`src/rtl/mac_pkg.sv`:
```
// Shared types for the 2x2 matrix-multiply core and its stream loader.
package mac_pkg;
    localparam int MAC_DW = 16;
    localparam int MAC_RW = 32;

    typedef logic [MAC_DW-1:0] op_t;
    typedef logic [MAC_RW-1:0] res_t;

    typedef enum logic [1:0] {
        LOAD  = 2'd0,
        WAIT  = 2'd1,
        DRAIN = 2'd2
    } loader_state_t;
endpackage

```
`src/rtl/matmult2x2_loader.sv`:
```
// Stream sequencer for matmult2x2: 8 operand words in, 4 result words out.
// Latency: results captured MAC_LATENCY edges after the 8th accept; 16 cycles/matrix at full rate.
// Backpressure: in_ready only in LOAD; out_data/out_last held while out_valid & !out_ready.
import mac_pkg::*;

module matmult2x2_loader #(
    parameter int DW          = MAC_DW,
    parameter int RW          = MAC_RW,
    parameter int MAC_LATENCY = 4
) (
    input  logic          clk,
    input  logic          rst,
    input  logic          in_valid,
    output logic          in_ready,
    input  logic [DW-1:0] in_data,
    output logic [DW-1:0] a00,
    output logic [DW-1:0] a01,
    output logic [DW-1:0] a10,
    output logic [DW-1:0] a11,
    output logic [DW-1:0] b00,
    output logic [DW-1:0] b01,
    output logic [DW-1:0] b10,
    output logic [DW-1:0] b11,
    input  logic [RW-1:0] c00,
    input  logic [RW-1:0] c01,
    input  logic [RW-1:0] c10,
    input  logic [RW-1:0] c11,
    output logic          out_valid,
    input  logic          out_ready,
    output logic [RW-1:0] out_data,
    output logic          out_last,
    output logic          busy
);
    loader_state_t state, state_nxt;
    logic [2:0]    widx;
    logic [7:0]    wcnt;
    logic [1:0]    didx;
    logic [DW-1:0] ops [8];
    logic [RW-1:0] cap [4];
    logic          in_fire;
    logic          out_fire;
    logic          cap_en;

    assign in_ready  = (state == LOAD);
    assign out_valid = (state == DRAIN);
    assign busy      = (state != LOAD);
    assign in_fire   = in_valid && in_ready;
    assign out_fire  = out_valid && out_ready;
    assign cap_en    = (state == WAIT) && (wcnt == 8'd0);
    assign out_data  = out_valid ? cap[didx] : '0;
    assign out_last  = out_valid && (didx == 2'd3);

    always_ff @(posedge clk or negedge rst) begin
        if (!rst) state <= LOAD;
        else      state <= state_nxt;
    end

    always_comb begin
        state_nxt = state;
        case (state)
            LOAD:    if (in_fire && widx == 3'd7)   state_nxt = WAIT;
            WAIT:    if (wcnt == 8'd0)              state_nxt = DRAIN;
            DRAIN:   if (out_fire && didx == 2'd3)  state_nxt = LOAD;
            default:                                state_nxt = LOAD;
        endcase
    end

    always_ff @(posedge clk or negedge rst) begin
        if (!rst) begin
            widx <= '0;
            wcnt <= '0;
            didx <= '0;
        end else begin
            if (in_fire) begin
                widx <= (widx == 3'd7) ? 3'd0 : widx + 3'd1;
                if (widx == 3'd7) wcnt <= 8'(MAC_LATENCY - 1);
            end
            if (state == WAIT && wcnt != 8'd0) wcnt <= wcnt - 8'd1;
            if (out_fire) didx <= didx + 2'd1;
        end
    end

    // Operands persist across matrices; only the addressed word is overwritten.
    always_ff @(posedge clk or negedge rst) begin
        if (!rst) begin
            for (int i = 0; i < 8; i++) ops[i] <= '0;
        end else if (in_fire) begin
            ops[widx] <= in_data;
        end
    end

    always_ff @(posedge clk or negedge rst) begin
        if (!rst) begin
            for (int i = 0; i < 4; i++) cap[i] <= '0;
        end else if (cap_en) begin
            cap[0] <= c00;
            cap[1] <= c01;
            cap[2] <= c10;
            cap[3] <= c11;
        end
    end

    assign a00 = ops[0];
    assign a01 = ops[1];
    assign a10 = ops[2];
    assign a11 = ops[3];
    assign b00 = ops[4];
    assign b01 = ops[5];
    assign b10 = ops[6];
    assign b11 = ops[7];
endmodule
```
`config.mk`:
```
export PLATFORM = asap7
export DESIGN_NAME = matmult2x2_loader
export DESIGN_NICKNAME = d
export VERILOG_FILES = /design/src/rtl/mac_pkg.sv /design/src/rtl/matmult2x2_loader.sv
export SDC_FILE = /design/constraint.sdc
export NUM_CORES = 1
export LEC_CHECK = 0
export BUFFER_PORTS_ARGS = -buffer_cell BUFx2_ASAP7_75t_R
export CORE_ASPECT_RATIO = 0.9
export CORE_UTILIZATION = 54
export CORNER = TC
export DETAILED_ROUTE_END_ITERATION = 8
export PLACE_DENSITY = 0.77
export SLEW_MARGIN = 15
export SYNTH_ARGS = -nofsm -noshare
export SYNTH_HDL_FRONTEND = slang
export SYNTH_SLANG_ARGS = --single-unit
```
`constraint.sdc`:
```
# times in ps, capacitances in fF
create_clock -name clk -period 495 [get_ports clk]
set_input_delay 74.25 -clock clk [delete_from_list [all_inputs] [get_ports clk]]
set_output_delay 74.25 -clock clk [all_outputs]
set_load 1 [all_outputs]
```
==> results by group, run 1 <==
Timing
  • Layout Skew: 6.531 ps
  • Setup TNS Final: 0 ps
  • Slew Limit Fails: 0
  • Final setup viols: 0
  • Slew @ Worst Pin: 292.0 ps
  • Period utilisation layout: 93.62%
  • Final hold slack: -0.2627 ps
  • RSZ-0062 raised after global routing: no
  • Slew HR: 8.737%
  • Fin. Hold Viols: 1
  • Min Tclk post-route: 463.4 ps
  • Max Fclk: 2.158 GHz

Finish
  • Final net count: 2117
  • Fillers: 1831
  • Area delta synth->final: 24.64%
  • Antenna diodes: 0
  • Layout cell share with drive strength beyond 1: 38.64%
  • Fin cells: 2122

Die
  • IO Count: 312
  • Number of core rows: 66
  • Overall die height: 20.03 um
  • CORE AREA: 356.0 um2
  • Die area: 441.2 um2
  • Die Span X: 22.03 um
  • Initial Util: 54.77%

Global route
  • Total gr overflow: 0
  • Global route hottest layer: M2
  • Vias in the first global route: 13160
  • Total GRT Usage: 12.46%
  • Largest net degree at the start of global routing: 131
  • M2 Usage GRT: 28.75%
  • M4 Use GR: 3.842%
  • M3 usage: 24.65%
  • First-pass GRT wire length: 7.101 mm

Synth
  • Mapped Area: 195.0 um2
  • Synth top area share: 52.68%
  • Synth Instances: 1305
  • Synth warnings: 1
  • Synth Register Bits: 271
  • Synth area leaders: DFFASRHQNx1 (53%), AOI21x1 (7.8%), AO21x1 (6.2%)
  • Post-synthesis average cell area: 0.1494 um2
  • Seq/Total Area, Yosys: 52.68%
  • Yosys top cell by area: DFFASRHQNx1
  • Distinct cells, synth: 26

CTS
  • Reg clk slew, reported paths: 17 ps
  • Resized cells post-CTS: 0
  • CTS H-tree lvls: 2
  • Clock latency on the worst-skew pair: 93 ps
  • Setup Buffers After CTS: 0
  • CTS tree: done
  • CTS sink count: 271
  • Root buf cell: BUFx4
  • Clock Path Buffers: 3
  • Hold Buf Count CTS: 38
  • Number of CTS-inserted buffers: 34

Place
  • Post-Place Cells: 1937
  • GPL Wtd Cong: 0.5757
  • HPWL Detailed: 3.190 mm
  • Port Buffers: 311

Worst setup path
  • Crit Path Max Fanout: 84
  • Critical path class: flip-flop to primary output
  • R2r worst-path depth: 7
  • CP required: 421 ps
  • Arrival @ worst endpoint: 389 ps
  • Reg2reg end: cap[107]
  • Critical Path Source Type: flip-flop
  • Setup slack on the worst flop-to-flop path: 101 ps
  • Worst setup path startpoint: didx[0]
  • Worst setup path end: out_data[8]
  • Crit. End Element: primary output
  • Reg-to-reg startpoint: wcnt[1]

Outcome
  • Status: finished with violations
  • Failing checks: negative hold slack

Power
  • Leakage: 163.5 nW
  • Power Internal: 2.036 mW
  • Sw power: 1.172 mW
  • Switch share: 36.54%
  • PwrDens: 13200 nW/um2
  • Power share of the sequential group: 39.2%
  • Combinational share of power: 44.4%
  • Peak VDD IR: 8.068 mV
  • Clk pwr share: 16.4%

Route
  • Drc violations: 0
  • Via count: 14640
  • Routed Wire Length: 4.680 mm
  • Drt wl/cell: 2.205 um
  • TritonRoute pass-1 iters: 4
  • M3 WL: 2.304 mm
  • Initial drt markers: 484
  • ANT nets after route: 0
  • Vias per cell: 6.897
  • M2 Routed Length: 1.502 mm
  • M4 Routed Length: 612 um

Job
  • Max cap viols: 0

Hold path
  • Hold Crit Class: input pin to async pin
-- per-stage QoR --
step | cell area, um2 | setup WS [ps] | utilization, % | total power [mW]
finish | 243.0 | 31.59 | 68.26 | 3.209
detailed placement | 224.9 | 152.1 | 63.16 | 2.660
CTS | 235.7 | 56.51 | 66.21 | 3.187
global placement | 224.9 | 158.8 | 63.16 | 2.642
global route | 243.0 | 33.21 | 68.26 | 3.319
floorplan | 206.8 | 203.8 | - | 2.372
-- critical path, stage by stage, from the launching register on --
cell	delay, ps
DFFASRHQNx1	66
BUFx6f	35
NAND2x1	48
OA211x2	36
OA21x2	22
BUFx2	19
-- flip-flops by register name, indices dropped and copies added (netlist names), 8 cells and up --
| name | flops |
|---|---|
| b00 | 16 |
| cap | 128 |
| b01 | 16 |
| a01 | 16 |
| a11 | 16 |
| b10 | 16 |
| b11 | 16 |
| a10 | 16 |
| wcnt | 8 |
| a00 | 16 |
-- routing by layer --
layer,part of all wire [%],vias up
M7,0,-
M6,0,0
M5,5.6,0
M4,13,270
M3,49,1138
M2,32,7941
M1,-,5286
-- Yosys cell counts --
master / number
INVx1: 208
AND4x2: 6
AOI21x1: 130
NAND3x1: 1
BUFx4f: 1
OR3x1: 2
BUFx3: 19
OA21x2: 55
AOI211x1: 4
DFFASRHQNx1: 271
OA211x2: 64
OR4x1: 2
AND3x1: 9
BUFx12f: 12
AND4x1: 2
AND2x4: 1
INVx2: 1
NOR2x1: 100
AO21x2: 109
NAND2x1: 82
BUFx2: 53
AND2x2: 19
TIEHIx1: 1
BUFx6f: 11
AO21x1: 139
XNOR2x2: 3
-- layout make-up --
class	count	area (um2)	share of cell area, %
sequential	271	102.7	42.27
multi-input combinational	728	72.67	29.90
timing repair buffer	454	34.67	14.27
tie	271	11.85	4.877
inverter	209	9.156	3.767
clock buffer	57	8.106	3.336
tap	132	3.849	1.584
-- power groups by stage --
stage | logic (mW) | registers, mW | clock network [mW]
floorplan | 1.14 | 1.23 | 0
global placement | 1.38 | 1.26 | 0
detailed placement | 1.39 | 1.27 | 0
CTS | 1.40 | 1.26 | 0.529
global route | 1.49 | 1.27 | 0.551
finish | 1.42 | 1.26 | 0.526
-- kinds of logic after synthesis --
| family | synth area share (%) |
|---|---|
| AO/OA/AOI/OAI | 26.78 |
| other | 0.02243 |
| AND/OR/NAND/NOR | 10.24 |
| flip-flops | 52.68 |
| XOR/XNOR | 0.2467 |
| buffers and inverters | 10.03 |
-- layout by cell type (no fill, tap or decap), types with 8 or more instances in the layout --
cell type / instances
BUFx2: 451
DFFASRHQNx1: 271
OA211x2: 64
OA21x2: 55
BUFx3: 8
BUFx8: 37
NAND2x1: 82
NOR2x1: 100
AO21x1: 139
AOI21x1: 130
TIEHIx1: 271
AND3x1: 9
INVx1: 208
AND2x2: 19
AO21x2: 109
-- worst min path at each step --
| stage | start | endpoint |
|---|---|---|
| after global placement | wcnt[7] | wcnt[7] |
| after global routing | c01[13] | cap[77] |
| after detailed placement | wcnt[7] | wcnt[7] |
| after floorplan | rst | a00[0] |
| after CTS | c01[25] | cap[89] |
| final | rst | cap[20] |
No activity file was read; power rests on OpenSTA's default activity.
==> run 2: changes to the inputs <==
--- a/config.mk
+++ b/config.mk
@@ -11,6 +11,7 @@
 export CORNER = TC
 export DETAILED_ROUTE_END_ITERATION = 8
 export PLACE_DENSITY = 0.77
+export REMOVE_ABC_BUFFERS = 1
 export SLEW_MARGIN = 15
 export SYNTH_ARGS = -nofsm -noshare
 export SYNTH_HDL_FRONTEND = slang
==> run 2 against run 1 <==
Against the previous run:
- the run now ends clean
- critical path type unchanged
- cell count rose by 0.28%
- global-route usage fell by 0.46 points
- setup slack improved by 21 ps
- sequential power barely moved
- final area rose by 0.94%
- total power rose by 2.2%
- combinational power barely moved
==> results by group, run 2 (synthesized netlist as in run 1, its figures left out) <==
Route
  • Drc violations: 0 (unchanged)
  • TritonRoute pass-1 iters: 4 (unchanged)
  • Drt wl/cell: 2.110 um (-4.3%)
  • Routed Wire Length: 4.490 mm (-4.1%)
  • Via count: 14460 (-1.2%)
  • Vias per cell: 6.795 (-1.5%)
  • ANT nets after route: 0 (unchanged)
  • Initial drt markers: 374 (-23%)

Finish
  • Area delta synth->final: 25.81%
  • Fin cells: 2128 (+0.28%)
  • Antenna diodes: 0 (unchanged)
  • Layout cell share with drive strength beyond 1: 38.83% (+0.18 points)
  • Area occupied by multi-input gates: 72.67 um2 (unchanged)
  • Commonest non-fill, non-tap cell in the layout: BUFx2
  • Commonest non-fill, non-tap cells in the layout: BUFx2 (446), DFFASRHQNx1 (271), TIEHIx1 (271), INVx1 (208), AO21x1 (139)
  • Fillers: 1776 (-3.0%)
  • Reg area: 102.7 um2 (unchanged)
  • Reg with most FFs: cap
  • Cell area after layout: 245.3 um2 (+0.94%)
  • Number of flip-flops in the largest register: 128 (unchanged)
  • Final net count: 2121 (+0.19%)

Place
  • Worst setup slack after placement: 145.5 ps (-6.659 ps)
  • Post-DP Area: 224.8 um2 (about the same)
  • Post-Place Cells: 1936 (-0.052%)
  • Port Buffers: 311 (unchanged)
  • GPL Wtd Cong: 0.5702 (-0.96%)
  • HPWL Detailed: 2.977 mm (-6.7%)

Timing
  • Fin. Hold Viols: 0 (-1)
  • Layout Skew: 8.028 ps (+1.498 ps)
  • RSZ-0062 raised after global routing: no
  • Slew HR: 40.15% (+31 points)
  • Period utilisation layout: 89.34% (-4.3 points)
  • Slew Limit Fails: 0 (unchanged)
  • Min Tclk post-route: 442.2 ps (-21.18 ps)
  • Final setup viols: 0 (unchanged)
  • Max Fclk: 2.261 GHz (+4.8%)
  • Post-route setup slack: 52.77 ps (+21.18 ps)
  • Slew @ Worst Pin: 191.5 ps (-100.5 ps)

Die
  • Number of core rows: 66 (unchanged)
  • Initial Util: 54.77% (unchanged)
  • Die Span X: 22.03 um (unchanged)
  • Overall die height: 20.03 um (unchanged)
  • Die area: 441.2 um2 (unchanged)
  • IO Count: 312 (unchanged)
  • CORE AREA: 356.0 um2 (unchanged)

CTS
  • CTS tree: done
  • Root buf cell: BUFx4
  • Clock Path Buffers: 3 (unchanged)
  • Resized cells post-CTS: 0 (unchanged)
  • CTS sink count: 271 (unchanged)
  • Clock latency on the worst-skew pair: 96 ps (+2 ps)
  • CTS H-tree lvls: 2 (unchanged)
  • Reg clk slew, reported paths: 16 ps (about the same)
  • Number of CTS-inserted buffers: 34 (unchanged)

Global route
  • Vias in the first global route: 13150 (-0.046%)
  • Total GRT Usage: 12.00% (-0.46 points)
  • Total gr overflow: 0 (unchanged)
  • First-pass GRT wire length: 6.899 mm (-2.8%)
  • Largest net degree at the start of global routing: 131 (unchanged)

Worst setup path
  • Critical path class: flip-flop to primary output
  • Crit. End Element: primary output
  • Critical Path Source Type: flip-flop
  • Arrival @ worst endpoint: 368 ps (-21 ps)
  • CP required: 421 ps (about the same)
  • Crit Path Max Fanout: 63 (-25%)

Outcome
  • Status: completed

Power
  • PwrDens: 13370 nW/um2 (+1.2%)
  • Peak VDD IR: 5.967 mV (-26%)
  • Leakage: 167.1 nW (+2.2%)

Job
  • Max cap viols: 0 (unchanged)

Hold path
  • Hold Crit Class: input pin to flip-flop
==> run 2: cell count changes in the layout (fill, tap and decap cells not counted) <==
cell,delta
INVx6,+1
BUFx24,+3
BUFx10,+3
BUFx6f,-1
BUFx3,-1
BUFx8,+4
BUFx2,-5
INVx3,+2
==> run 2: through the flow <==
stage          power (mW)  hold WS, ps  utilization, %  TNS (ps)
5_1_grt             3.392      0.04591           68.90         0
6_report            3.279        7.142           68.90         0
4_1_cts             3.248       0.1466           67.16         0
3_3_place_gp        2.635        59.46           63.15         0
2_1_floorplan       2.240        53.09               -    -65489
3_5_place_dp        2.658        60.85           63.15         0
==> run 2: critical path, cell delays in order (launching register included) <==
cell and delay, ps:
DFFASRHQNx1 63, BUFx3 84, NAND2x1 17, OA211x2 43
OA21x2 25, BUFx2 20
==> run 2: cell type report <==
type | instances | area share, %
sequential | 271 | 41.88
timing repair buffer | 458 | 14.57
inverter | 209 | 3.732
multi-input combinational | 728 | 29.62
clock inverter | 3 | 0.1070
clock buffer | 56 | 3.697
tie | 271 | 4.832
tap | 132 | 1.569
==> run 2: final timing paths <==
path | startpoint | end | slack (ps) | cells after the start
worst max-delay path | didx[0] | out_data[20] | 53 | 5
worst min-delay path | c10[6] | cap[38] | 7 | 2
worst max register to register | wcnt[1] | cap[26] | 88 | 7
worst min register to register | wcnt[7] | wcnt[7] | 60 | 1
max in group asynchronous | rst | state[0] | 289 | 5
min in group asynchronous | rst | cap[30] | 12 | 3
==> run 2: repair_timing <==
action / 4_1_cts / 5_1_grt
setup buffers: 0 / 0
endpoints found under the hold margin: 69 / 81
hold buffers: 68 / 61
==> run 2: where the power goes <==
group	switching (mW)	leakage (nW)	total, mW	internal [mW]
Combinational	0.710	109	1.44	0.730
Clock	0.233	12.6	0.584	0.351
Sequential	0.233	45.4	1.25	1.02
Total	1.18	167	3.28	2.10
==> run 2: routing by layer <==
| metal | track usage, % | vias to the layer above | share of wire (%) | wire length, um |
|---|---|---|---|---|
| M1 | - | 5296 | - | - |
| M2 | 27.41 | 7827 | 32 | 1446 |
| M3 | 24.17 | 1080 | 50 | 2233 |
| M4 | 3.710 | 256 | 13 | 567 |
| M5 | 3.838 | 0 | 5.4 | 243 |
| M6 | 0 | 0 | 0 | 0 |
| M7 | 0 | - | 0 | 0 |
